This design was run with modified .lib files in place of the original ASAP7 PDK's. Gate delays, capacitances and power were changed (see the excerpt below), so these are not the results of the original ASAP7. The PDK's .lef, .gds and wire RC files are unchanged.

<file path="src/rtl/param_loader_pkg.sv">
// rtl/param_loader_pkg.sv - Shared defines for the parameter loader: word/address types, write width, FSM states
// Contents: param_t, param_addr_t, param_len_t, data_width_t, SINGLE_WIDTH, ld_state_t, burst_fits().
// Option: PARAM_LOADER_CHECKSUM_EN adds the ST_CHECK state.
package param_loader_pkg;

  localparam int ADDR_W = 8;
  localparam int DATA_W = 16;
  localparam int LEN_W  = ADDR_W + 1;

  typedef logic [DATA_W-1:0] param_t;
  typedef logic [ADDR_W-1:0] param_addr_t;
  typedef logic [LEN_W-1:0]  param_len_t;
  typedef logic [1:0]        data_width_t;

  localparam data_width_t SINGLE_WIDTH = 2'b01;

  typedef enum logic [1:0] {
    ST_IDLE   = 2'd0,
    ST_LOAD   = 2'd1,
    ST_FINISH = 2'd2
`ifdef PARAM_LOADER_CHECKSUM_EN
    ,
    ST_CHECK  = 2'd3
`endif
  } ld_state_t;

  // A burst fits when its last word lands at depth-1 or below; done in 32 bits so it cannot wrap.
  function automatic logic burst_fits(input param_addr_t addr, input param_len_t len,
                                      input int unsigned depth);
    return (32'(addr) + 32'(len)) <= depth;
  endfunction

endpackage

</file>
<file path="src/rtl/param_loader_if.sv">
// rtl/param_loader_if.sv - Control, word-stream and memory-write bundle of the parameter loader
// Signals: start/start_addr/length/abort (control), in_valid/in_ready/in_data (word stream),
//   wr_en/wr_chip_en/wr_addr/wr_data/wr_data_width (memory write port), busy/done/err/chk_ok/chk_fail (status).
// Modports: master = controller/stream source side, slave = loader side.
interface param_loader_if;
  import param_loader_pkg::*;

  logic        start;
  param_addr_t start_addr;
  param_len_t  length;
  logic        abort;

  logic        in_valid;
  logic        in_ready;
  param_t      in_data;

  logic        wr_en;
  logic        wr_chip_en;
  param_addr_t wr_addr;
  param_t      wr_data;
  data_width_t wr_data_width;

  logic        busy;
  logic        done;
  logic        err;
  logic        chk_ok;
  logic        chk_fail;

  modport master (
    output start, start_addr, length, abort, in_valid, in_data,
    input  in_ready, wr_en, wr_chip_en, wr_addr, wr_data, wr_data_width,
    input  busy, done, err, chk_ok, chk_fail
  );

  modport slave (
    input  start, start_addr, length, abort, in_valid, in_data,
    output in_ready, wr_en, wr_chip_en, wr_addr, wr_data, wr_data_width,
    output busy, done, err, chk_ok, chk_fail
  );

endinterface

</file>
<file path="src/rtl/param_loader.sv">
// rtl/param_loader.sv - Loads a burst of streamed parameter words into consecutive parameter-memory addresses
// Ports: clk; rst_n (asynchronous, active-low); bus (param_loader_if.slave) carrying the start/abort control,
//   the in_* word stream, the wr_* memory write port and busy/done/err/chk_ok/chk_fail status pulses.
// Option: PARAM_LOADER_CHECKSUM_EN - accumulate a word sum and compare it with one trailing checksum word.
module param_loader
  import param_loader_pkg::*;
#(
  parameter int unsigned DEPTH = 1 << ADDR_W
) (
  input  logic          clk,
  input  logic          rst_n,
  param_loader_if.slave bus
);

  ld_state_t   state_q, state_d;
  param_addr_t base_q;
  param_len_t  len_q;
  param_len_t  cnt_q;

  logic        wr_en_q;
  param_addr_t wr_addr_q;
  param_t      wr_data_q;
  logic        done_q;
  logic        err_q;

  logic        in_ready;
  logic        busy;
  logic        accept;
  logic        last_word;
  logic        start_ok;

`ifdef PARAM_LOADER_CHECKSUM_EN
  param_t      sum_q;
  logic        chk_seen_q;
  logic        chk_match_q;
  logic        chk_ok_q;
  logic        chk_fail_q;
`endif

  assign start_ok  = burst_fits(bus.start_addr, bus.length, DEPTH);
  assign accept    = bus.in_valid & in_ready;
  assign last_word = (cnt_q + param_len_t'(1)) == len_q;

  always_ff @(posedge clk or negedge rst_n) begin
    if (!rst_n) state_q <= ST_IDLE;
    else        state_q <= state_d;
  end

  always_comb begin
    state_d  = state_q;
    in_ready = 1'b0;
    busy     = 1'b1;
    case (state_q)
      ST_IDLE: begin
        busy = 1'b0;
        // start outranks a simultaneous abort; abort alone is meaningless here
        if (bus.start) begin
          if (!start_ok)                state_d = ST_IDLE;
          else if (bus.length == '0)    state_d = ST_FINISH;
          else                          state_d = ST_LOAD;
        end
      end
      ST_LOAD: begin
        in_ready = 1'b1;
        if (bus.abort) state_d = ST_IDLE;
        else if (accept && last_word) begin
`ifdef PARAM_LOADER_CHECKSUM_EN
          state_d = ST_CHECK;
`else
          state_d = ST_FINISH;
`endif
        end
      end
`ifdef PARAM_LOADER_CHECKSUM_EN
      ST_CHECK: begin
        in_ready = 1'b1;
        if (bus.abort)   state_d = ST_IDLE;
        else if (accept) state_d = ST_FINISH;
      end
`endif
      ST_FINISH: state_d = ST_IDLE;
      default: begin
        busy    = 1'b0;
        state_d = ST_IDLE;
      end
    endcase
  end

  // Write port and status pulses are registered: a word accepted on one edge is written on the next.
  always_ff @(posedge clk or negedge rst_n) begin
    if (!rst_n) begin
      base_q      <= '0;
      len_q       <= '0;
      cnt_q       <= '0;
      wr_en_q     <= 1'b0;
      wr_addr_q   <= '0;
      wr_data_q   <= '0;
      done_q      <= 1'b0;
      err_q       <= 1'b0;
`ifdef PARAM_LOADER_CHECKSUM_EN
      sum_q       <= '0;
      chk_seen_q  <= 1'b0;
      chk_match_q <= 1'b0;
      chk_ok_q    <= 1'b0;
      chk_fail_q  <= 1'b0;
`endif
    end else begin
      wr_en_q <= 1'b0;
      done_q  <= 1'b0;
      err_q   <= 1'b0;
`ifdef PARAM_LOADER_CHECKSUM_EN
      chk_ok_q   <= 1'b0;
      chk_fail_q <= 1'b0;
`endif
      case (state_q)
        ST_IDLE: begin
          if (bus.start) begin
            base_q <= bus.start_addr;
            len_q  <= bus.length;
            cnt_q  <= '0;
            if (!start_ok) err_q <= 1'b1;
`ifdef PARAM_LOADER_CHECKSUM_EN
            sum_q       <= '0;
            chk_seen_q  <= 1'b0;
            chk_match_q <= 1'b0;
`endif
          end
        end
        ST_LOAD: begin
          // a word handed over in the abort cycle itself is still written
          if (accept) begin
            wr_en_q   <= 1'b1;
            wr_addr_q <= base_q + cnt_q[ADDR_W-1:0];
            wr_data_q <= bus.in_data;
            cnt_q     <= cnt_q + param_len_t'(1);
`ifdef PARAM_LOADER_CHECKSUM_EN
            sum_q     <= sum_q + bus.in_data;
`endif
          end
          if (bus.abort) err_q <= 1'b1;
        end
`ifdef PARAM_LOADER_CHECKSUM_EN
        ST_CHECK: begin
          // the checksum word is consumed but never written to memory
          if (accept) begin
            chk_seen_q  <= 1'b1;
            chk_match_q <= (bus.in_data == sum_q);
          end
          if (bus.abort) err_q <= 1'b1;
        end
`endif
        ST_FINISH: begin
          done_q <= 1'b1;
`ifdef PARAM_LOADER_CHECKSUM_EN
          // zero-length bursts skip CHECK, so chk_seen_q gates the verdict
          chk_ok_q   <= chk_seen_q & chk_match_q;
          chk_fail_q <= chk_seen_q & ~chk_match_q;
          err_q      <= chk_seen_q & ~chk_match_q;
`endif
        end
        default: ;
      endcase
    end
  end

  assign bus.in_ready      = in_ready;
  assign bus.busy          = busy;
  assign bus.wr_chip_en    = busy;
  assign bus.wr_en         = wr_en_q;
  assign bus.wr_addr       = wr_addr_q;
  assign bus.wr_data       = wr_data_q;
  assign bus.wr_data_width = SINGLE_WIDTH;
  assign bus.done          = done_q;
  assign bus.err           = err_q;
`ifdef PARAM_LOADER_CHECKSUM_EN
  assign bus.chk_ok        = chk_ok_q;
  assign bus.chk_fail      = chk_fail_q;
`else
  assign bus.chk_ok        = 1'b0;
  assign bus.chk_fail      = 1'b0;
`endif

endmodule

</file>
<file path="src/flat_wrapper.sv">
// flat-port wrapper written by rule: the top's interface ports become plain ports
module param_loader_flat import param_loader_pkg::*;
#(
  parameter int unsigned DEPTH = 1 << ADDR_W
)
  (clk, rst_n, bus_start, bus_start_addr, bus_length, bus_abort, bus_in_valid, bus_in_data, bus_in_ready, bus_wr_en, bus_wr_chip_en, bus_wr_addr, bus_wr_data, bus_wr_data_width, bus_busy, bus_done, bus_err, bus_chk_ok, bus_chk_fail);
  param_loader_if bus_i ();
  input  logic clk;
  input  logic rst_n;
  input wire logic [$bits(bus_i.start)-1:0] bus_start;
  input wire logic [$bits(bus_i.start_addr)-1:0] bus_start_addr;
  input wire logic [$bits(bus_i.length)-1:0] bus_length;
  input wire logic [$bits(bus_i.abort)-1:0] bus_abort;
  input wire logic [$bits(bus_i.in_valid)-1:0] bus_in_valid;
  input wire logic [$bits(bus_i.in_data)-1:0] bus_in_data;
  output wire logic [$bits(bus_i.in_ready)-1:0] bus_in_ready;
  output wire logic [$bits(bus_i.wr_en)-1:0] bus_wr_en;
  output wire logic [$bits(bus_i.wr_chip_en)-1:0] bus_wr_chip_en;
  output wire logic [$bits(bus_i.wr_addr)-1:0] bus_wr_addr;
  output wire logic [$bits(bus_i.wr_data)-1:0] bus_wr_data;
  output wire logic [$bits(bus_i.wr_data_width)-1:0] bus_wr_data_width;
  output wire logic [$bits(bus_i.busy)-1:0] bus_busy;
  output wire logic [$bits(bus_i.done)-1:0] bus_done;
  output wire logic [$bits(bus_i.err)-1:0] bus_err;
  output wire logic [$bits(bus_i.chk_ok)-1:0] bus_chk_ok;
  output wire logic [$bits(bus_i.chk_fail)-1:0] bus_chk_fail;
  assign bus_i.start = bus_start;
  assign bus_i.start_addr = bus_start_addr;
  assign bus_i.length = bus_length;
  assign bus_i.abort = bus_abort;
  assign bus_i.in_valid = bus_in_valid;
  assign bus_i.in_data = bus_in_data;
  assign bus_in_ready = bus_i.in_ready;
  assign bus_wr_en = bus_i.wr_en;
  assign bus_wr_chip_en = bus_i.wr_chip_en;
  assign bus_wr_addr = bus_i.wr_addr;
  assign bus_wr_data = bus_i.wr_data;
  assign bus_wr_data_width = bus_i.wr_data_width;
  assign bus_busy = bus_i.busy;
  assign bus_done = bus_i.done;
  assign bus_err = bus_i.err;
  assign bus_chk_ok = bus_i.chk_ok;
  assign bus_chk_fail = bus_i.chk_fail;
  param_loader #(.DEPTH(DEPTH)) u_core (.clk(clk), .rst_n(rst_n), .bus(bus_i));
endmodule
</file>
<file path="config.mk">
export PLATFORM = asap7
export DESIGN_NAME = param_loader_flat
export DESIGN_NICKNAME = d
export VERILOG_FILES = /design/src/rtl/param_loader_pkg.sv /design/src/rtl/param_loader_if.sv /design/src/rtl/param_loader.sv /design/src/flat_wrapper.sv
export SDC_FILE = /design/constraint.sdc
export NUM_CORES = 1
export LEC_CHECK = 0
export BUFFER_PORTS_ARGS = -buffer_cell BUFx3_ASAP7_75t_R
export CELL_PAD_IN_SITES_DETAIL_PLACEMENT = 0
export CELL_PAD_IN_SITES_GLOBAL_PLACEMENT = 1
export CORE_MARGIN = 1.5
export CORE_UTILIZATION = 49
export CORNER = TC
export DETAILED_ROUTE_END_ITERATION = 8
export PLACE_DENSITY_LB_ADDON = 0.1
export SYNTH_ARGS = -nofsm -noshare
export SYNTH_HDL_FRONTEND = slang
export SYNTH_SLANG_ARGS = --single-unit
export TC_NLDM_LIB_FILES = /design/modified/asap7sc7p5t_AO_RVT_TT_nldm_211120.lib /design/modified/asap7sc7p5t_INVBUF_RVT_TT_nldm_220122.lib /design/modified/asap7sc7p5t_OA_RVT_TT_nldm_211120.lib /design/modified/asap7sc7p5t_SIMPLE_RVT_TT_nldm_211120.lib /design/modified/asap7sc7p5t_SEQ_RVT_TT_nldm_220123.lib
</file>
<file path="constraint.sdc">
# times in ps, capacitances in fF
create_clock -name clk -period 430 [get_ports clk]
set_input_delay 43 -clock clk [delete_from_list [all_inputs] [get_ports clk]]
set_output_delay 43 -clock clk [all_outputs]
set_load 3 [all_outputs]
</file>
<file path="asap7_excerpts/config.mk">
# Some lines of asap7/config.mk
# The design's config.mk overrides what is set with ?=.
export DONT_USE_CELLS          = *x1p*_ASAP7* *xp*_ASAP7*
export DONT_USE_CELLS          += SDF* ICG*
export IO_PLACER_H             ?= M4
export IO_PLACER_V             ?= M5
export MIN_ROUTING_LAYER       ?= M2
export MIN_CLK_ROUTING_LAYER   ?= M4
export MAX_ROUTING_LAYER       ?= M7
</file>
<file path="asap7_excerpts/tech.lef">
# Some lines of asap7/lef/asap7_tech_1x_201209.lef
LAYER M1
  TYPE ROUTING ;
  DIRECTION VERTICAL ;
  PITCH 0.036 ;
  WIDTH 0.018 ;
END M1
LAYER M2
  TYPE ROUTING ;
  DIRECTION HORIZONTAL ;
  WIDTH 0.018 ;
  PITCH 0.045 0.036 ;
END M2
LAYER M3
  TYPE ROUTING ;
  DIRECTION VERTICAL ;
  PITCH 0.036 ;
  WIDTH 0.018 ;
END M3
LAYER M4
  TYPE ROUTING ;
  DIRECTION HORIZONTAL ;
  PITCH 0.048 ;
  WIDTH 0.024 ;
END M4
LAYER M5
  TYPE ROUTING ;
  DIRECTION VERTICAL ;
  PITCH 0.048 ;
  WIDTH 0.024 ;
END M5
LAYER M6
  TYPE ROUTING ;
  DIRECTION HORIZONTAL ;
  PITCH 0.064 ;
  WIDTH 0.032 ;
END M6
LAYER M7
  TYPE ROUTING ;
  DIRECTION VERTICAL ;
  PITCH 0.064 ;
  WIDTH 0.032 ;
  TYPE ROUTING ;
  DIRECTION VERTICAL ;
END M7
# Some lines of asap7/lef/asap7sc7p5t_28_R_1x_220121a.lef
SITE asap7sc7p5t
  CLASS CORE ;
  SIZE 0.054 BY 0.270 ;
END asap7sc7p5t
</file>
<file path="asap7_excerpts/setRC.tcl">
# Some lines of asap7/setRC.tcl
# Resistance in kohm and capacitance in fF, per um of wire. Final timing uses extracted values instead.
set_layer_rc -layer M2 -resistance 4.62311E-02 -capacitance 1.84542E-01
set_layer_rc -layer M3 -resistance 3.63251E-02 -capacitance 1.53955E-01
set_layer_rc -layer M4 -resistance 2.03083E-02 -capacitance 1.89434E-01
set_layer_rc -layer M5 -resistance 1.93005E-02 -capacitance 1.71593E-01
set_layer_rc -layer M6 -resistance 1.18619E-02 -capacitance 1.76146E-01
set_layer_rc -layer M7 -resistance 1.25311E-02 -capacitance 1.47030E-01
set_wire_rc -signal -resistance 3.23151E-02 -capacitance 1.73323E-01
set_wire_rc -clock -resistance 5.13971E-02 -capacitance 1.44549E-01
</file>
<file path="asap7_excerpts/modified/cells.lib">
/* modified .lib (not the original values) */
/* An excerpt, not the whole library; the values are the modified ones that the flow read. Cells:
   for some kinds of gate, the type with the most total area after synthesis of the first run. It
   also covers part of the worst setup path after layout of the first run. Some of that path's arcs
   have their delay table, with only the index points near the path's slews and loads. Where several
   tables fit an arc's edges, the slowest sets its delay; tables that set no delay on this path are
   left out. The other tables are samples, cut to their first index points. Units and nominal
   conditions, the same in each file, are given once. Everything else is left out. */
/* /design/modified/asap7sc7p5t_AO_RVT_TT_nldm_211120.lib (modified) */
library (asap7sc7p5t_AO_RVT_TT_nldm_211120) {
  delay_model : table_lookup;
  capacitive_load_unit (1,ff);
  leakage_power_unit : "1pW";
  time_unit : "1ps";
  voltage_unit : "1V";
  nom_voltage : 0.7;
  lu_table_template (delay_template_7x7_x1) {
    variable_1 : input_net_transition;
    variable_2 : total_output_net_capacitance;
  }
  power_lut_template (power_template_7x7_x1) {
    variable_1 : input_transition_time;
    variable_2 : total_output_net_capacitance;
  }
  cell (AO21x1_ASAP7_75t_R) {
    area : 0.08748;
    leakage_power () {
      value : 101.92;
    }
    pin (Y) {
      direction : output;
      function : "(A1 * A2) + (B)";
      internal_power () {
        related_pin : "B";
        when : "(!A1 * !A2)";
        rise_power (power_template_7x7_x1) {
          index_1 ("5, 10, 20");
          index_2 ("0.72, 1.44");
          values ( \
            "0.119265, 0.124049", \
            "0.114356, 0.11887", \
            "0.109546, 0.11335" \
          );
        }
      }
    }
    pin (A1) {
      direction : input;
      capacitance : 0.522663;
    }
    pin (A2) {
      direction : input;
      capacitance : 0.535819;
    }
    pin (B) {
      direction : input;
      capacitance : 0.536493;
    }
  }
  cell (AOI21x1_ASAP7_75t_R) {
    area : 0.11664;
    pin (Y) {
      direction : output;
      function : "(!A1 * !B) + (!A2 * !B)";
      timing () {
        related_pin : "A2";
        timing_sense : negative_unate;
        timing_type : combinational;
        cell_rise (delay_template_7x7_x1) {
          index_1 ("5, 10, 20");
          index_2 ("0.36, 0.72");
          values ( \
            "5.37792, 6.25457", \
            "6.22505, 7.09107", \
            "7.60615, 8.61094" \
          );
        }
      }
    }
    pin (A1) {
      direction : input;
      capacitance : 1.04577;
    }
    pin (A2) {
      direction : input;
      capacitance : 0.905492;
    }
    pin (B) {
      direction : input;
      capacitance : 1.06631;
    }
  }
}
/* /design/modified/asap7sc7p5t_INVBUF_RVT_TT_nldm_220122.lib (modified) */
library (asap7sc7p5t_INVBUF_RVT_TT_nldm_211120) {
  lu_table_template (delay_template_7x7_x1) {
    variable_1 : input_net_transition;
    variable_2 : total_output_net_capacitance;
  }
  cell (BUFx2_ASAP7_75t_R) {
    area : 0.0729;
    leakage_power () {
      value : 87.3126;
    }
    pin (Y) {
      direction : output;
      function : "A";
      timing () {
        related_pin : "A";
        timing_sense : positive_unate;
        timing_type : combinational;
        cell_rise (delay_template_7x7_x1) {
          index_1 ("5, 10, 20");
          index_2 ("1.44, 2.88, 5.76");
          values ( \
            "10.969, 13.1166, 16.9866", \
            "12.1204, 14.2229, 18.1638", \
            "14.2129, 16.3296, 20.1825" \
          );
        }
      }
    }
    pin (A) {
      direction : input;
      capacitance : 0.678534;
    }
  }
  cell (INVx1_ASAP7_75t_R) {
    area : 0.04374;
    leakage_power () {
      value : 41.9502;
    }
    pin (Y) {
      direction : output;
      function : "!A";
      timing () {
        related_pin : "A";
        timing_sense : negative_unate;
        timing_type : combinational;
        cell_rise (delay_template_7x7_x1) {
          index_1 ("5, 10");
          index_2 ("0.72, 1.44, 2.88");
          values ( \
            "7.04529, 10.0381, 15.887", \
            "8.87335, 11.8482, 17.6592" \
          );
        }
      }
    }
    pin (A) {
      direction : input;
      capacitance : 0.762511;
    }
  }
}
/* /design/modified/asap7sc7p5t_OA_RVT_TT_nldm_211120.lib (modified) */
library (asap7sc7p5t_OA_RVT_TT_nldm_211120) {
  lu_table_template (delay_template_7x7_x1) {
    variable_1 : input_net_transition;
    variable_2 : total_output_net_capacitance;
  }
  cell (OA21x2_ASAP7_75t_R) {
    area : 0.10206;
    leakage_power () {
      value : 213.386;
    }
    pin (Y) {
      direction : output;
      function : "(A1 * B) + (A2 * B)";
      timing () {
        related_pin : "A1";
        timing_sense : positive_unate;
        timing_type : combinational;
        cell_rise (delay_template_7x7_x1) {
          index_1 ("5, 10, 20");
          index_2 ("1.44, 2.88");
          values ( \
            "23.3487, 27.4311", \
            "25.0323, 29.1119", \
            "28.6966, 32.7143" \
          );
        }
      }
    }
    pin (A1) {
      direction : input;
      capacitance : 0.654527;
    }
    pin (A2) {
      direction : input;
      capacitance : 0.690171;
    }
    pin (B) {
      direction : input;
      capacitance : 0.675732;
    }
  }
}
/* /design/modified/asap7sc7p5t_SIMPLE_RVT_TT_nldm_211120.lib (modified) */
library (asap7sc7p5t_SIMPLE_RVT_TT_nldm_211120) {
  lu_table_template (delay_template_7x7_x1) {
    variable_1 : input_net_transition;
    variable_2 : total_output_net_capacitance;
  }
  power_lut_template (power_template_7x7_x1) {
    variable_1 : input_transition_time;
    variable_2 : total_output_net_capacitance;
  }
  cell (AND2x2_ASAP7_75t_R) {
    area : 0.08748;
    leakage_power () {
      value : 187.233;
    }
    pin (Y) {
      direction : output;
      function : "(A * B)";
      timing () {
        related_pin : "A";
        timing_sense : positive_unate;
        timing_type : combinational;
        cell_rise (delay_template_7x7_x1) {
          index_1 ("5, 10, 20");
          index_2 ("1.44, 2.88");
          values ( \
            "13.1465, 15.5707", \
            "13.9659, 16.3828", \
            "15.5278, 17.9405" \
          );
        }
      }
    }
    pin (A) {
      direction : input;
      capacitance : 0.613824;
    }
    pin (B) {
      direction : input;
      capacitance : 0.668429;
    }
  }
  cell (MAJx2_ASAP7_75t_R) {
    area : 0.13122;
    leakage_power () {
      value : 153.38;
    }
    pin (Y) {
      direction : output;
      function : "(A * B) + (A * C) + (B * C)";
      timing () {
        related_pin : "A";
        timing_sense : positive_unate;
        timing_type : combinational;
        cell_rise (delay_template_7x7_x1) {
          index_1 ("5, 10");
          index_2 ("1.44, 2.88");
          values ( \
            "18.9717, 22.3381", \
            "20.2631, 23.6228" \
          );
        }
      }
    }
    pin (A) {
      direction : input;
      capacitance : 0.621523;
    }
    pin (B) {
      direction : input;
      capacitance : 1.17282;
    }
    pin (C) {
      direction : input;
      capacitance : 0.99737;
    }
  }
  cell (NAND2x1_ASAP7_75t_R) {
    area : 0.08748;
    leakage_power () {
      value : 89.4108;
    }
    pin (Y) {
      direction : output;
      function : "(!A) + (!B)";
      timing () {
        related_pin : "A";
        timing_sense : negative_unate;
        timing_type : combinational;
        cell_rise (delay_template_7x7_x1) {
          index_1 ("5, 10, 20");
          index_2 ("0.72, 1.44");
          values ( \
            "8.82053, 11.3401", \
            "10.2786, 12.8809", \
            "13.3881, 15.9413" \
          );
        }
      }
    }
    pin (A) {
      direction : input;
      capacitance : 1.14861;
    }
    pin (B) {
      direction : input;
      capacitance : 1.14878;
    }
  }
  cell (NOR2x1_ASAP7_75t_R) {
    area : 0.08748;
    leakage_power () {
      value : 81.2422;
    }
    pin (Y) {
      direction : output;
      function : "(!A * !B)";
      timing () {
        related_pin : "A";
        timing_sense : negative_unate;
        timing_type : combinational;
        cell_rise (delay_template_7x7_x1) {
          index_1 ("5, 10");
          index_2 ("0.72, 1.44, 2.88");
          values ( \
            "7.50189, 9.76969, 14.2373", \
            "8.71725, 11.003, 15.4938" \
          );
        }
      }
    }
    pin (A) {
      direction : input;
      capacitance : 1.24169;
    }
    pin (B) {
      direction : input;
      capacitance : 1.2613;
    }
  }
  cell (OR2x2_ASAP7_75t_R) {
    area : 0.08748;
    leakage_power () {
      value : 172.714;
    }
    pin (Y) {
      direction : output;
      function : "(A) + (B)";
    }
    pin (A) {
      direction : input;
      capacitance : 0.542187;
    }
    pin (B) {
      direction : input;
      capacitance : 0.557217;
    }
  }
  cell (OR3x1_ASAP7_75t_R) {
    area : 0.08748;
    pin (Y) {
      direction : output;
      function : "(A) + (B) + (C)";
      timing () {
        related_pin : "B";
        timing_sense : positive_unate;
        timing_type : combinational;
        cell_fall (delay_template_7x7_x1) {
          index_1 ("40, 80");
          index_2 ("2.88, 5.76");
          values ( \
            "43.2579, 53.1728", \
            "50.1126, 60.3209" \
          );
        }
      }
    }
    pin (A) {
      direction : input;
      capacitance : 0.632915;
    }
    pin (B) {
      direction : input;
      capacitance : 0.591776;
    }
    pin (C) {
      direction : input;
      capacitance : 0.592082;
    }
  }
  cell (OR4x2_ASAP7_75t_R) {
    area : 0.11664;
    pin (Y) {
      direction : output;
      function : "(A) + (B) + (C) + (D)";
      timing () {
        related_pin : "A";
        timing_sense : positive_unate;
        timing_type : combinational;
        cell_fall (delay_template_7x7_x1) {
          index_1 ("20, 40, 80, 160");
          index_2 ("5.76, 11.52, 23.04, 46.08");
          values ( \
            "53.5512, 65.0777, 84.9103, 121.768", \
            "58.8767, 70.4117, 90.2608, 127.092", \
            "69.2627, 80.8671, 100.749, 137.575", \
            "84.5628, 96.3965, 116.683, 153.932" \
          );
        }
      }
    }
    pin (A) {
      direction : input;
      capacitance : 0.63585;
    }
    pin (B) {
      direction : input;
      capacitance : 0.590187;
    }
    pin (C) {
      direction : input;
      capacitance : 0.586707;
    }
    pin (D) {
      direction : input;
      capacitance : 0.60534;
    }
  }
  cell (OR5x1_ASAP7_75t_R) {
    area : 0.11664;
    pin (Y) {
      direction : output;
      function : "(A) + (B) + (C) + (D) + (E)";
      timing () {
        related_pin : "B";
        timing_sense : positive_unate;
        timing_type : combinational;
        cell_fall (delay_template_7x7_x1) {
          index_1 ("10, 20");
          index_2 ("0.72, 1.44");
          values ( \
            "39.6915, 44.0528", \
            "41.7286, 46.0944" \
          );
        }
      }
      timing () {
        related_pin : "E";
        timing_sense : positive_unate;
        timing_type : combinational;
        cell_fall (delay_template_7x7_x1) {
          index_1 ("10, 20");
          index_2 ("0.72, 1.44");
          values ( \
            "44.6689, 49.009", \
            "46.4782, 50.8233" \
          );
        }
      }
    }
    pin (A) {
      direction : input;
      capacitance : 0.552827;
    }
    pin (B) {
      direction : input;
      capacitance : 0.502544;
    }
    pin (C) {
      direction : input;
      capacitance : 0.500766;
    }
    pin (D) {
      direction : input;
      capacitance : 0.501441;
    }
    pin (E) {
      direction : input;
      capacitance : 0.54136;
    }
  }
  cell (TIEHIx1_ASAP7_75t_R) {
    area : 0.04374;
    leakage_power () {
      value : 1.06097;
    }
    pin (H) {
      direction : output;
      function : "1";
    }
  }
  cell (XNOR2x1_ASAP7_75t_R) {
    area : 0.17496;
    pin (Y) {
      direction : output;
      function : "(A * B) + (!A * !B)";
      timing () {
        related_pin : "A";
        timing_sense : positive_unate;
        timing_type : combinational;
        when : "B";
        cell_fall (delay_template_7x7_x1) {
          index_1 ("10, 20, 40");
          index_2 ("0.72, 1.44");
          values ( \
            "12.0229, 13.4051", \
            "14.0516, 15.468", \
            "17.3486, 18.7596" \
          );
        }
      }
    }
    pin (A) {
      direction : input;
      capacitance : 1.42839;
    }
    pin (B) {
      direction : input;
      capacitance : 1.42537;
    }
  }
  cell (XNOR2x2_ASAP7_75t_R) {
    area : 0.16038;
    leakage_power () {
      value : 134.826;
    }
    pin (Y) {
      direction : output;
      function : "(A * B) + (!A * !B)";
      internal_power () {
        related_pin : "B";
        when : "!A";
        rise_power (power_template_7x7_x1) {
          index_1 ("5, 10, 20");
          index_2 ("1.44, 2.88");
          values ( \
            "0.489691, 0.497529", \
            "0.485732, 0.493245", \
            "0.479902, 0.487415" \
          );
        }
      }
    }
    pin (A) {
      direction : input;
      capacitance : 0.914296;
    }
    pin (B) {
      direction : input;
      capacitance : 0.883927;
    }
  }
}
/* /design/modified/asap7sc7p5t_SEQ_RVT_TT_nldm_220123.lib (modified) */
library (asap7sc7p5t_SEQ_RVT_TT_nldm_220123) {
  lu_table_template (delay_template_7x7) {
    variable_1 : input_net_transition;
    variable_2 : total_output_net_capacitance;
  }
  power_lut_template (passive_power_template_7x1) {
    variable_1 : input_transition_time;
  }
  cell (DFFASRHQNx1_ASAP7_75t_R) {
    area : 0.37908;
    leakage_power () {
      value : 181.79;
    }
    pin (QN) {
      direction : output;
      function : "IQN";
      timing () {
        related_pin : "CLK";
        timing_sense : non_unate;
        timing_type : rising_edge;
        cell_fall (delay_template_7x7) {
          index_1 ("20, 40, 80");
          index_2 ("2.88, 5.76, 11.52, 23.04");
          values ( \
            "46.999, 55.7295, 69.7833, 94.9865", \
            "50.683, 59.4161, 73.4799, 98.6635", \
            "56.0266, 64.762, 78.8281, 104.018" \
          );
        }
      }
    }
    pin (CLK) {
      direction : input;
      capacitance : 0.439754;
      internal_power () {
        when : "(!D * !RESETN * !SETN * !QN)";
        rise_power (passive_power_template_7x1) {
          index_1 ("5, 10, 20");
          values ( \
            "0.347118, 0.34334, 0.336996" \
          );
        }
      }
    }
    pin (D) {
      direction : input;
      capacitance : 0.533595;
    }
    pin (RESETN) {
      direction : input;
      capacitance : 0.7028;
    }
    pin (SETN) {
      direction : input;
      capacitance : 1.02548;
    }
    ff (IQN,IQNN) {
      clear : "!SETN";
      clocked_on : "CLK";
      next_state : "!D";
      preset : "!RESETN";
    }
  }
}
</file>
(results with the modified .lib)
Cells and area after synthesis of the first run, for the excerpt's cell types
- cells by type (cell type ; count ; area (um^2)):
    DFFASRHQNx1 ; 55 ; 20.849
    AO21x1 ; 44 ; 3.849
    XNOR2x2 ; 19 ; 3.047
    INVx1 ; 52 ; 2.274
    AND2x2 ; 23 ; 2.012
    NOR2x1 ; 23 ; 2.012
    BUFx2 ; 25 ; 1.822
    OA21x2 ; 17 ; 1.735
    NAND2x1 ; 14 ; 1.225
    OR2x2 ; 11 ; 0.962
    MAJx2 ; 7 ; 0.919
    OR5x1 ; 7 ; 0.816
    OR3x1 ; 7 ; 0.612
    AOI21x1 ; 3 ; 0.350
    OR4x2 ; 2 ; 0.233
    XNOR2x1 ; 1 ; 0.175
    TIEHIx1 ; 1 ; 0.044
    types not in the excerpt (22) ; 75 ; 10.250
    all cells ; 386 ; 53.188

Cell delays on the worst setup path of the routed design of the first run
Extracted parasitics: loads include the wires, and delays are computed at the effective capacitance, not at the whole load.
- path kind: reg2reg
- clock arrival at the launching flip-flop: 37.0 ps
- arc by arc (cell type ; arc ; transitions ; wire delay to the input (ps) ; slew at the input (ps) ; output load (fF) ; arc delay (ps) ; arrival at the output (ps)):
    DFFASRHQNx1 ; CLK->QN ; rise->fall ; 0.0 ; 29.2 ; 10.21 ; 67.4 ; 104.4
    OR4x2 ; A->Y ; fall->fall ; 1.8 ; 59.4 ; 12.95 ; 77.0 ; 183.3
    OR3x1 ; B->Y ; fall->fall ; 2.3 ; 57.6 ; 3.29 ; 47.6 ; 233.1
    XNOR2x1 ; A->Y ; fall->fall ; 0.2 ; 29.4 ; 1.34 ; 16.8 ; 250.1
    OR5x1 ; E->Y ; fall->fall ; 0.1 ; 10.1 ; 0.57 ; 43.8 ; 294.0
    OR5x1 ; B->Y ; fall->fall ; 0.0 ; 14.1 ; 0.98 ; 42.1 ; 336.2
    AOI21x1 ; A2->Y ; fall->rise ; 0.1 ; 17.2 ; 0.68 ; 8.1 ; 344.3
- arrival: 344.4 ps
- data required time: 455.8 ps
- path slack: 111.4 ps

(results with the modified .lib)
==> results of run 1 <==
[sequential cells by signal, summed over array words and instances (netlist names)]
| signal | flops |
|---|---|
| u_core.bus.wr_en | 1 |
| u_core.len_q | 9 |
| u_core.bus.done | 1 |
| u_core.base_q | 8 |
| u_core.state_q | 2 |
| u_core.bus.wr_addr | 8 |
| u_core.bus.wr_data | 16 |
| u_core.bus.err | 1 |
| u_core.cnt_q | 9 |
[power groups by stage]
stage | clock network, mW | logic (mW) | registers, mW
finish | 0.0707 | 0.263 | 0.282
global route | 0.0779 | 0.276 | 0.285
global placement | 0 | 0.264 | 0.287
detailed placement | 0 | 0.265 | 0.288
floorplan | 0 | 0.207 | 0.275
CTS | 0.0739 | 0.266 | 0.282
[kinds of logic after synthesis]
| family | Yosys count | synth area share |
|---|---|---|
| AO/OA/AOI/OAI | 96 | 0.197 |
| XOR/XNOR | 34 | 0.103 |
| adder cells (fa/ha/maj) | 9 | 0.0249 |
| buffers and inverters | 82 | 0.0902 |
| flip-flops | 55 | 0.392 |
| other | 2 | 0.00164 |
| AND/OR/NAND/NOR | 108 | 0.192 |
[metal layers]
layer,part of all wire,track usage
M7,0,0
M2,0.41,0.151
M5,0.033,0.0205
M6,0,0
M3,0.48,0.131
M4,0.075,0.0200
[cells in the mapped netlist (2+ instances only)]
library cell and number:
NOR3x1 3, FAx1 2, OR4x1 7, MAJx2 7, AOI211x1 4, OR2x2 11
OR4x2 2, OAI21x1 7, OA21x2 17, XOR2x2 14, NOR2x1 23, AND2x2 23
OR3x1 7, BUFx2 25, AO32x1 5, OR5x1 7, AO22x1 2, AND3x1 8
AOI21x1 3, DFFASRHQNx1 55, XNOR2x2 19, NAND3x1 2, NAND2x1 14, AO221x1 3
OA211x2 4, INVx1 52, AO21x1 44, OA22x2 2, BUFx6f 4
[worst max-delay path: cells and delay by family, from the launching register on]
| kind | cells | cell delay, ps |
|---|---|---|
| xor gates and xnor gates | 1 | 17 |
| and+or+nand+nor | 4 | 211 |
| AOI/OAI and AO/OA | 1 | 8 |
| DFF | 1 | 67 |
[how the worst max path moves through the flow]
stage	start	to	slack (ps)	cells past startpoint
2_1_floorplan	bus_length[2]	u_core.bus.err$_DFF_PN0_	153	11
3_3_place_gp	u_core.cnt_q[0]$_DFFE_PN0P_	u_core.state_q[0]$_DFFE_PN0P_	119	6
3_5_place_dp	u_core.cnt_q[0]$_DFFE_PN0P_	u_core.state_q[0]$_DFFE_PN0P_	115	6
4_1_cts	u_core.cnt_q[0]$_DFFE_PN0P_	u_core.state_q[1]$_DFFE_PN0P_	113	6
5_1_grt	u_core.cnt_q[0]$_DFFE_PN0P_	u_core.state_q[1]$_DFFE_PN0P_	102	6
6_report	u_core.cnt_q[0]$_DFFE_PN0P_	u_core.state_q[1]$_DFFE_PN0P_	111	6
[metrics by stage]
stage | utilization | worst slack, ps | hold slack, ps
finish | 0.586 | 111 | 13.6
global route | 0.586 | 102 | 10.2
CTS | 0.586 | 113 | 12.0
detailed placement | 0.578 | 115 | 36.3
global placement | 0.578 | 119 | 36.4
floorplan | - | 153 | 29.2
[cell type report]
| cell class | count | area (sq um) |
|---|---|---|
| Fill cell | 620 | 44.1 |
| Multi-Input combinational cell | 247 | 27.5 |
| Sequential cell | 55 | 20.8 |
| Timing Repair Buffer | 70 | 6.12 |
| Tie cell | 59 | 2.58 |
| Inverter | 52 | 2.27 |
| Tap cell | 76 | 2.22 |
| Clock buffer | 8 | 0.802 |
==> out/metrics.cfg, run 1 <==
[sta]
slew_headroom=0.659
timing.fmax_mhz=3140
finalSetupViolations=0
hold_viol=0
skew_ps=5.04
rsz0062_at_grt=no
tightestPinTransition_ps=109
period_minus_slack_ps=319
period_share=0.741
finalMaxSlewViolations=0
setup_tns_ps=0

[route]
drc=0
viasPerCell=6.28
first_pass_iters=4
dr_wl_m4_um=73
drt-wirelength-per-cell_um=1.72
route.m3.wl_um=472
num_vias=3559
drt-total-wl_um=974
drt_first_iter_violations=118
antenna_left=0
drt-m2-wl_um=395

[clock_tree]
clock_latency_ps=39
cts_root_buf=BUFx2
cts_buffers=5
cts_max_level=2
clockBufferDepth=2
hold_buffers=0
clk_pin_slew_ps=29
postCtsSetupBuffers=0
cts_tree=done
cts_sinks=55
cts_resized=0

[floorplanning]
coreArea_sq_um=106
die_h_um=13.4
top_level_ports=72
die_area_sq_um=180
start_util=0.500
die_w_um=13.4
row_count=38

[synthesis]
ys_types=39
synth_top_area_cell=DFFASRHQNx1
synth_top_area_frac=0.392
synth_ff_type=DFFASRHQNx1
async_flop_share=1.00
synthCells=386
syn_area_sq_um=53.2
avgSynthCellArea_sq_um=0.138
synth_seq_cells=55
synth.area.top_cells=DFFASRHQNx1 (39%), AO21x1 (7.2%), XNOR2x2 (5.7%)
yosysSeqAreaShare=0.392
ys_warn_count=1

[place]
io_buffers=67
routabilityCongestion=0.542
dpl-instance-area_sq_um=61.5
hpwlAfterDp_um=735
post-place-cells=559

[global_route]
grt.overflow.total=0
grt_max_degree=56
grt_pass1_wl_um=1570
first_global_vias=3223
track_usage=0.0660

[hold_path]
hold_end=u_core.base_q[7]$_DFFE_PN0P_
whs_path_depth=2
worstHoldStart=bus_start_addr[7]
hold_class=input pin to register

[final_layout]
syn2layout_area_growth_pct=17.1
final_common_cell=BUFx3
instances_no_fill=567
drive_gt1_frac=0.367
fin_nets=530
mostFrequentLayoutCells=BUFx3 (70), TIEHIx1 (56), DFFASRHQNx1 (55), INVx1 (52), AO21x1 (44)
n_antenna_cell=0
final_area_sq_um=62.3

[power_and_ir_drop]
switching_share=0.342
power.total_mw=0.615
seq_power_share=0.458
leakage_nw=35.4
ir_worst_vdd_mv=5.75
power.density_nw_per_um2=9870
p_sw_mw=0.210
internal_power_mw=0.404
combPwrFrac=0.427
clockPowerShare=0.115

[setup_path]
crit_fanout=13
cp.arrival_ps=344
slowest_stage=OR4x2
critPathMaxStageDelay_ps=77
crit_type=register to register
cp.required_ps=456
rrSetupSlack_ps=111
cp-start-kind=register
cp_common_cell=OR5x1
reg2reg_from=u_core.cnt_q[0]$_DFFE_PN0P_
crit_chain=OR4x2 -> OR3x1 -> XNOR2x1 -> OR5x1 -> OR5x1 -> AOI21x1
reg2reg_to=u_core.state_q[1]$_DFFE_PN0P_
crit_path_end_kind=register
r2r_cells=6

[run_status]
status=finished, final reports clean

[run]
drv_cap=0

No activity file was read; power rests on OpenSTA's default activity.
==> inputs of run 2 (changes only) <==
ABC_AREA = 1   (was not set)
CORE_UTILIZATION = 45   (was 49)
clock period = 320 ps   (was 430 ps; I/O delays follow)
(results with the modified .lib)
==> out/metrics.cfg, run 2 <==
[synthesis]
synthCells=371
avgSynthCellArea_sq_um=0.135
synth_xor_area_frac=0.0917
synth_top_area_cell=DFFASRHQNx1
synth-simple-area-share=0.198
syn_area_sq_um=49.9
async_flop_share=1.00
ys_warn_count=1
yosysMostFrequentCell=INVx1
synth_top_area_frac=0.418
ys_types=33
synth_compound_area_frac=0.195
synth.area.top_cells=DFFASRHQNx1 (42%), AO21x1 (7.9%), NOR2x1 (6.8%)
synth_seq_cells=55
synth_adder_area_share=0.00818
yosysSeqAreaShare=0.418
synthTopCellsByCount=INVx1 (64), DFFASRHQNx1 (55), AO21x1 (45), NOR2x1 (39), AND3x1 (32)
synth_comb_area_leader=simple AND/OR/NAND/NOR gates
synth_ff_type=DFFASRHQNx1

[clock_tree]
hold_buffers=0
clockBufferDepth=2
cts_buffers=5
clock_latency_ps=38
cts_max_level=2
cts_root_buf=BUFx2
postCtsSetupBuffers=0
clk_pin_slew_ps=31
cts_tree=done
cts_resized=0
cts_sinks=55

[power_and_ir_drop]
leakage_nw=31.3
power.density_nw_per_um2=14900
ir_worst_vdd_mv=5.11

[floorplanning]
top_level_ports=72
row_count=38
die_area_sq_um=183
die_h_um=13.5
die_w_um=13.5
coreArea_sq_um=107
start_util=0.464

[final_layout]
fin_nets=529
n_antenna_cell=0
instances_no_fill=566
fillers=618
final-seq-area_sq_um=20.8
largest_register_ffs=16
syn2layout_area_growth_pct=20.5
mostFrequentLayoutCells=BUFx3 (70), INVx1 (64), TIEHIx1 (56), DFFASRHQNx1 (55), AO21x1 (45)
final_common_cell=BUFx3
drive_gt1_frac=0.269
multi_input_area_sq_um=24.6

[hold_path]
worstHoldStart=bus_start_addr[5]
hold_class=input pin to register

[run]
drv_cap=0

[setup_path]
path_delay_family=buffers and inverters
reg2reg_from=u_core.cnt_q[1]$_DFFE_PN0P_
startpoint=u_core.state_q[1]$_DFFE_PN0P_
r2r_cells=9
critPathMaxStageDelay_ps=54
slowest_stage=DFFASRHQNx1
crit_buf_inv=3
cp_common_cell=BUFx3
cp.arrival_ps=204
reg2reg_to=u_core.bus.wr_addr[6]$_DFFE_PN0P_
crit_cells=5
setup.worst_path.end=bus_busy
rrSetupSlack_ps=98
crit_chain=INVx1 -> NOR2x1 -> BUFx3 -> OR2x2 -> BUFx3
crit_path_end_kind=output pin
cp.required_ps=288
crit_type=register to output pin
cp-start-kind=register
crit_fanout=19

[route]
viasPerCell=6.00
drt_first_iter_violations=92
drc=0
drt-wirelength-per-cell_um=1.68
num_vias=3398
antenna_left=0
first_pass_iters=3
drt-total-wl_um=952

[global_route]
track_usage=0.0651
grt.overflow.total=0
grt_pass1_wl_um=1540
first_global_vias=3174
grt_max_degree=56

[sta]
tightestPinTransition_ps=120
hold_viol=0
finalSetupViolations=0
finalMaxSlewViolations=0
timing.fmax_mhz=4230
slew_headroom=0.625
period_share=0.738
period_minus_slack_ps=236
setup_tns_ps=0
rsz0062_at_grt=no
skew_ps=4.52

[place]
post-place-cells=555
hpwlAfterDp_um=749
io_buffers=67
routabilityCongestion=0.556

[run_status]
status=finished, final reports clean

==> run 2: cell count changes in the layout (fill, tap and decap cells not counted), sizes merged, moves of 8 or more <==
cell   previous run  this run
OA21             17         4
AOI21             3        18
XOR2             14        24
AO22              2        10
NOR2             23        41
XNOR2            20         4
INV              52        68
AND3              8        33
OR2              11         3
AND2             23        13
OR4               9         0
==> run 2: cells by family (layout without fill, tap and decap cells) <==
logic type	Yosys count	count (layout)
AO/OA/AOI/OAI	90	90
XOR/XNOR	28	28
adder cells (fa/ha/maj)	2	2
buffers and inverters	85	147
flip-flops	55	55
other	2	59
AND/OR/NAND/NOR	109	109
==> run 2: worst min-delay path by stage <==
stage | to | slack (ps) | depth (start not counted)
floorplan | u_core.base_q[0]$_DFFE_PN0P_ | 18 | 0
global placement | u_core.bus.wr_addr[0]$_DFFE_PN0P_ | 36 | 1
detailed placement | u_core.bus.wr_addr[0]$_DFFE_PN0P_ | 36 | 1
CTS | u_core.base_q[7]$_DFFE_PN0P_ | 0.9 | 2
global route | u_core.len_q[1]$_DFFE_PN0P_ | 0.1 | 2
finish | u_core.base_q[5]$_DFFE_PN0P_ | 4 | 2
==> run 2: power by group <==
part	switching [mW]	leakage, nW	total (mW)	internal [mW]
sequential	0.0514	5.72	0.405	0.354
clock	0.0642	0.431	0.0851	0.0210
combinational	0.213	25.1	0.404	0.192
total	0.328	31.3	0.895	0.567
==> run 2: stage by stage <==
step                      total power [mW]  hold slack (ps)  worst slack [ps]  cell area (sq um)  utilization
after global routing                 0.930            0.101              74.8               60.1        0.559
after detailed placement             0.822             36.4              56.8               59.3        0.552
after global placement               0.819             36.2              60.8               59.3        0.552
after CTS                            0.903            0.945              85.2               59.9        0.557
after floorplan                      0.716             18.2              79.2               52.4            -
final                                0.895             3.51              83.7               60.1        0.559
==> run 2: per-layer routing <==
layer | track usage | vias to the layer above | wire length (um) | part of all wire
M1 | - | 1341 | - | -
M2 | 0.146 | 1862 | 385 | 0.40
M3 | 0.131 | 154 | 463 | 0.49
M4 | 0.0188 | 41 | 61 | 0.064
M5 | 0.0225 | 0 | 41 | 0.043
M6 | 0 | 0 | 0 | 0
M7 | 0 | - | 0 | 0
==> run 2: final cells by class <==
class,count,area share
tap,76,0.0369
clock inverter,2,0.00242
clock buffer,6,0.00800
inverter,66,0.0485
sequential,55,0.347
tie,59,0.0429
multi-input combinational,229,0.409
timing repair buffer,73,0.105
==> run 2: worst reg2reg max path, delay by kind of cell, from the launching register on <==
family,cells,stage delay [ps]
fa+ha+maj,1,23
xor+xnor,1,19
buf+inv,2,48
flops,1,60
compound gates,3,38
simple gates,2,22
==> inputs of run 3 (changes only) <==
clock period = 220 ps   (was 320 ps; I/O delays follow)
(results with the modified .lib)
==> out/metrics.cfg, run 3 (synthesized netlist as in run 2, its figures left out) <==
[setup_path]
reg2reg_from=u_core.base_q[1]$_DFFE_PN0P_
reg2reg_to=u_core.bus.wr_addr[6]$_DFFE_PN0P_
r2r_cells=9
cp.required_ps=245
cp.arrival_ps=239
crit_path_end_kind=register
rrSetupSlack_ps=22
cp-start-kind=input pin
crit_type=input pin to register
crit_fanout=3

[sta]
finalSetupViolations=0
period_share=0.972
finalMaxSlewViolations=0
hold_viol=0
tightestPinTransition_ps=112
skew_ps=3.91
slew_headroom=0.649
timing.fmax_mhz=4680
rsz0062_at_grt=no
period_minus_slack_ps=214

[power_and_ir_drop]
clockPowerShare=0.095
switching_share=0.360
power.total_mw=1.33
leakage_nw=34.4
power.density_nw_per_um2=20800
p_sw_mw=0.479
seq_power_share=0.434
ir_worst_vdd_mv=8.66
combPwrFrac=0.471
internal_power_mw=0.853

[place]
io_buffers=67
dpl-instance-area_sq_um=61.3
hpwlAfterDp_um=767
routabilityCongestion=0.549

[final_layout]
final_area_sq_um=64.2
final_common_cell=BUFx3
fin_nets=578
syn2layout_area_growth_pct=28.6
n_antenna_cell=0
drive_gt1_frac=0.338
mostFrequentLayoutCells=BUFx3 (95), INVx1 (62), TIEHIx1 (56), DFFASRHQNx1 (55), AO21x1 (45)
largest_register_ffs=16

[clock_tree]
clock_latency_ps=37
cts_max_level=2
clk_pin_slew_ps=28
cts_buffers=5
cts_sinks=55
clockBufferDepth=2
cts_root_buf=BUFx2
cts_tree=done

[global_route]
grt.overflow.total=0
track_usage=0.0676
grt_pass1_wl_um=1600
grt_max_degree=56
first_global_vias=3349

[floorplanning]
top_level_ports=72
die_area_sq_um=183
coreArea_sq_um=107
die_h_um=13.5
row_count=38
start_util=0.464
die_w_um=13.5

[route]
first_pass_iters=4
viasPerCell=5.77
drc=0
num_vias=3541
drt-total-wl_um=984
drt_first_iter_violations=75
drt-wirelength-per-cell_um=1.60
antenna_left=0

[hold_path]
whs_path_depth=3
hold_class=input pin to register
worstHoldStart=bus_start_addr[7]
hold_end=u_core.base_q[7]$_DFFE_PN0P_

[run_status]
status=finished, final reports clean

[run]
drv_cap=0

run 3: worst max path at each step:
stage,start,endpoint,cells past startpoint
5_1_grt,bus_start_addr[2],u_core.state_q[0]$_DFFE_PN0P_,16
6_report,bus_start_addr[5],u_core.state_q[0]$_DFFE_PN0P_,15
3_5_place_dp,bus_length[1],u_core.state_q[0]$_DFFE_PN0P_,15
3_3_place_gp,bus_length[1],u_core.state_q[0]$_DFFE_PN0P_,15
2_1_floorplan,bus_start_addr[1],u_core.state_q[0]$_DFFE_PN0P_,14
4_1_cts,bus_length[1],u_core.state_q[0]$_DFFE_PN0P_,16
run 3: worst max-delay path, stage by stage:
cell and delay [ps]:
BUFx2 10, BUFx3 12, AND2x2 14, NOR2x1 12, INVx1 13, NOR2x1 12
OAI22x1 17, FAx1 42, AO21x1 15, AO21x1 14, AOI211x1 9, AND3x1 17
AOI21x1 8, NOR2x1 7, AO21x2 11
run 3: power by group through the flow:
stage                     Sequential, mW  Clock (mW)  Combinational, mW
after floorplan                    0.586           0              0.456
after CTS                          0.580       0.130              0.631
after global placement             0.591           0              0.618
after global routing               0.584       0.140              0.660
final                              0.579       0.126              0.627
after detailed placement           0.592           0              0.621
run 3: area by class of cell:
type	count	area, sq um
clock buffer	7	0.642
fill	624	43.3
inverter	66	2.95
multi-input combinational	229	24.7
sequential	55	20.8
tap	76	2.22
tie	59	2.58
timing repair buffer	122	10.3
run 3: layer usage:
metal	wire (um)	GRT usage	vias up
M1	-	-	1438
M2	398	0.153	1909
M3	485	0.136	150
M4	61	0.0190	44
M5	38	0.0225	0
M6	0	0	0
M7	0	0	-
run 3: metrics by stage:
| step | TNS [ps] | utilization | hold WS [ps] | instances | setup WS [ps] |
|---|---|---|---|---|---|
| finish | 0 | 0.597 | 4.24 | 614 | 6.21 |
| global route | 0 | 0.597 | 0.403 | 614 | 0.622 |
| CTS | 0 | 0.592 | 0.632 | 608 | 5.50 |
| detailed placement | -34.6 | 0.570 | 36.1 | 578 | -21.7 |
| global placement | -29.2 | 0.570 | 36.0 | 578 | -18.6 |
| floorplan | -8.99 | - | 8.24 | 428 | -8.99 |
run 3: what timing repair did:
item | CTS | global route
gates resized for setup | 0 | 2
setup endpoints to repair | 2 | 1
pin swaps | 0 | 10
setup buffers | 1 | 3
hold endpoints to repair | 22 | 11
hold buffers | 22 | 5
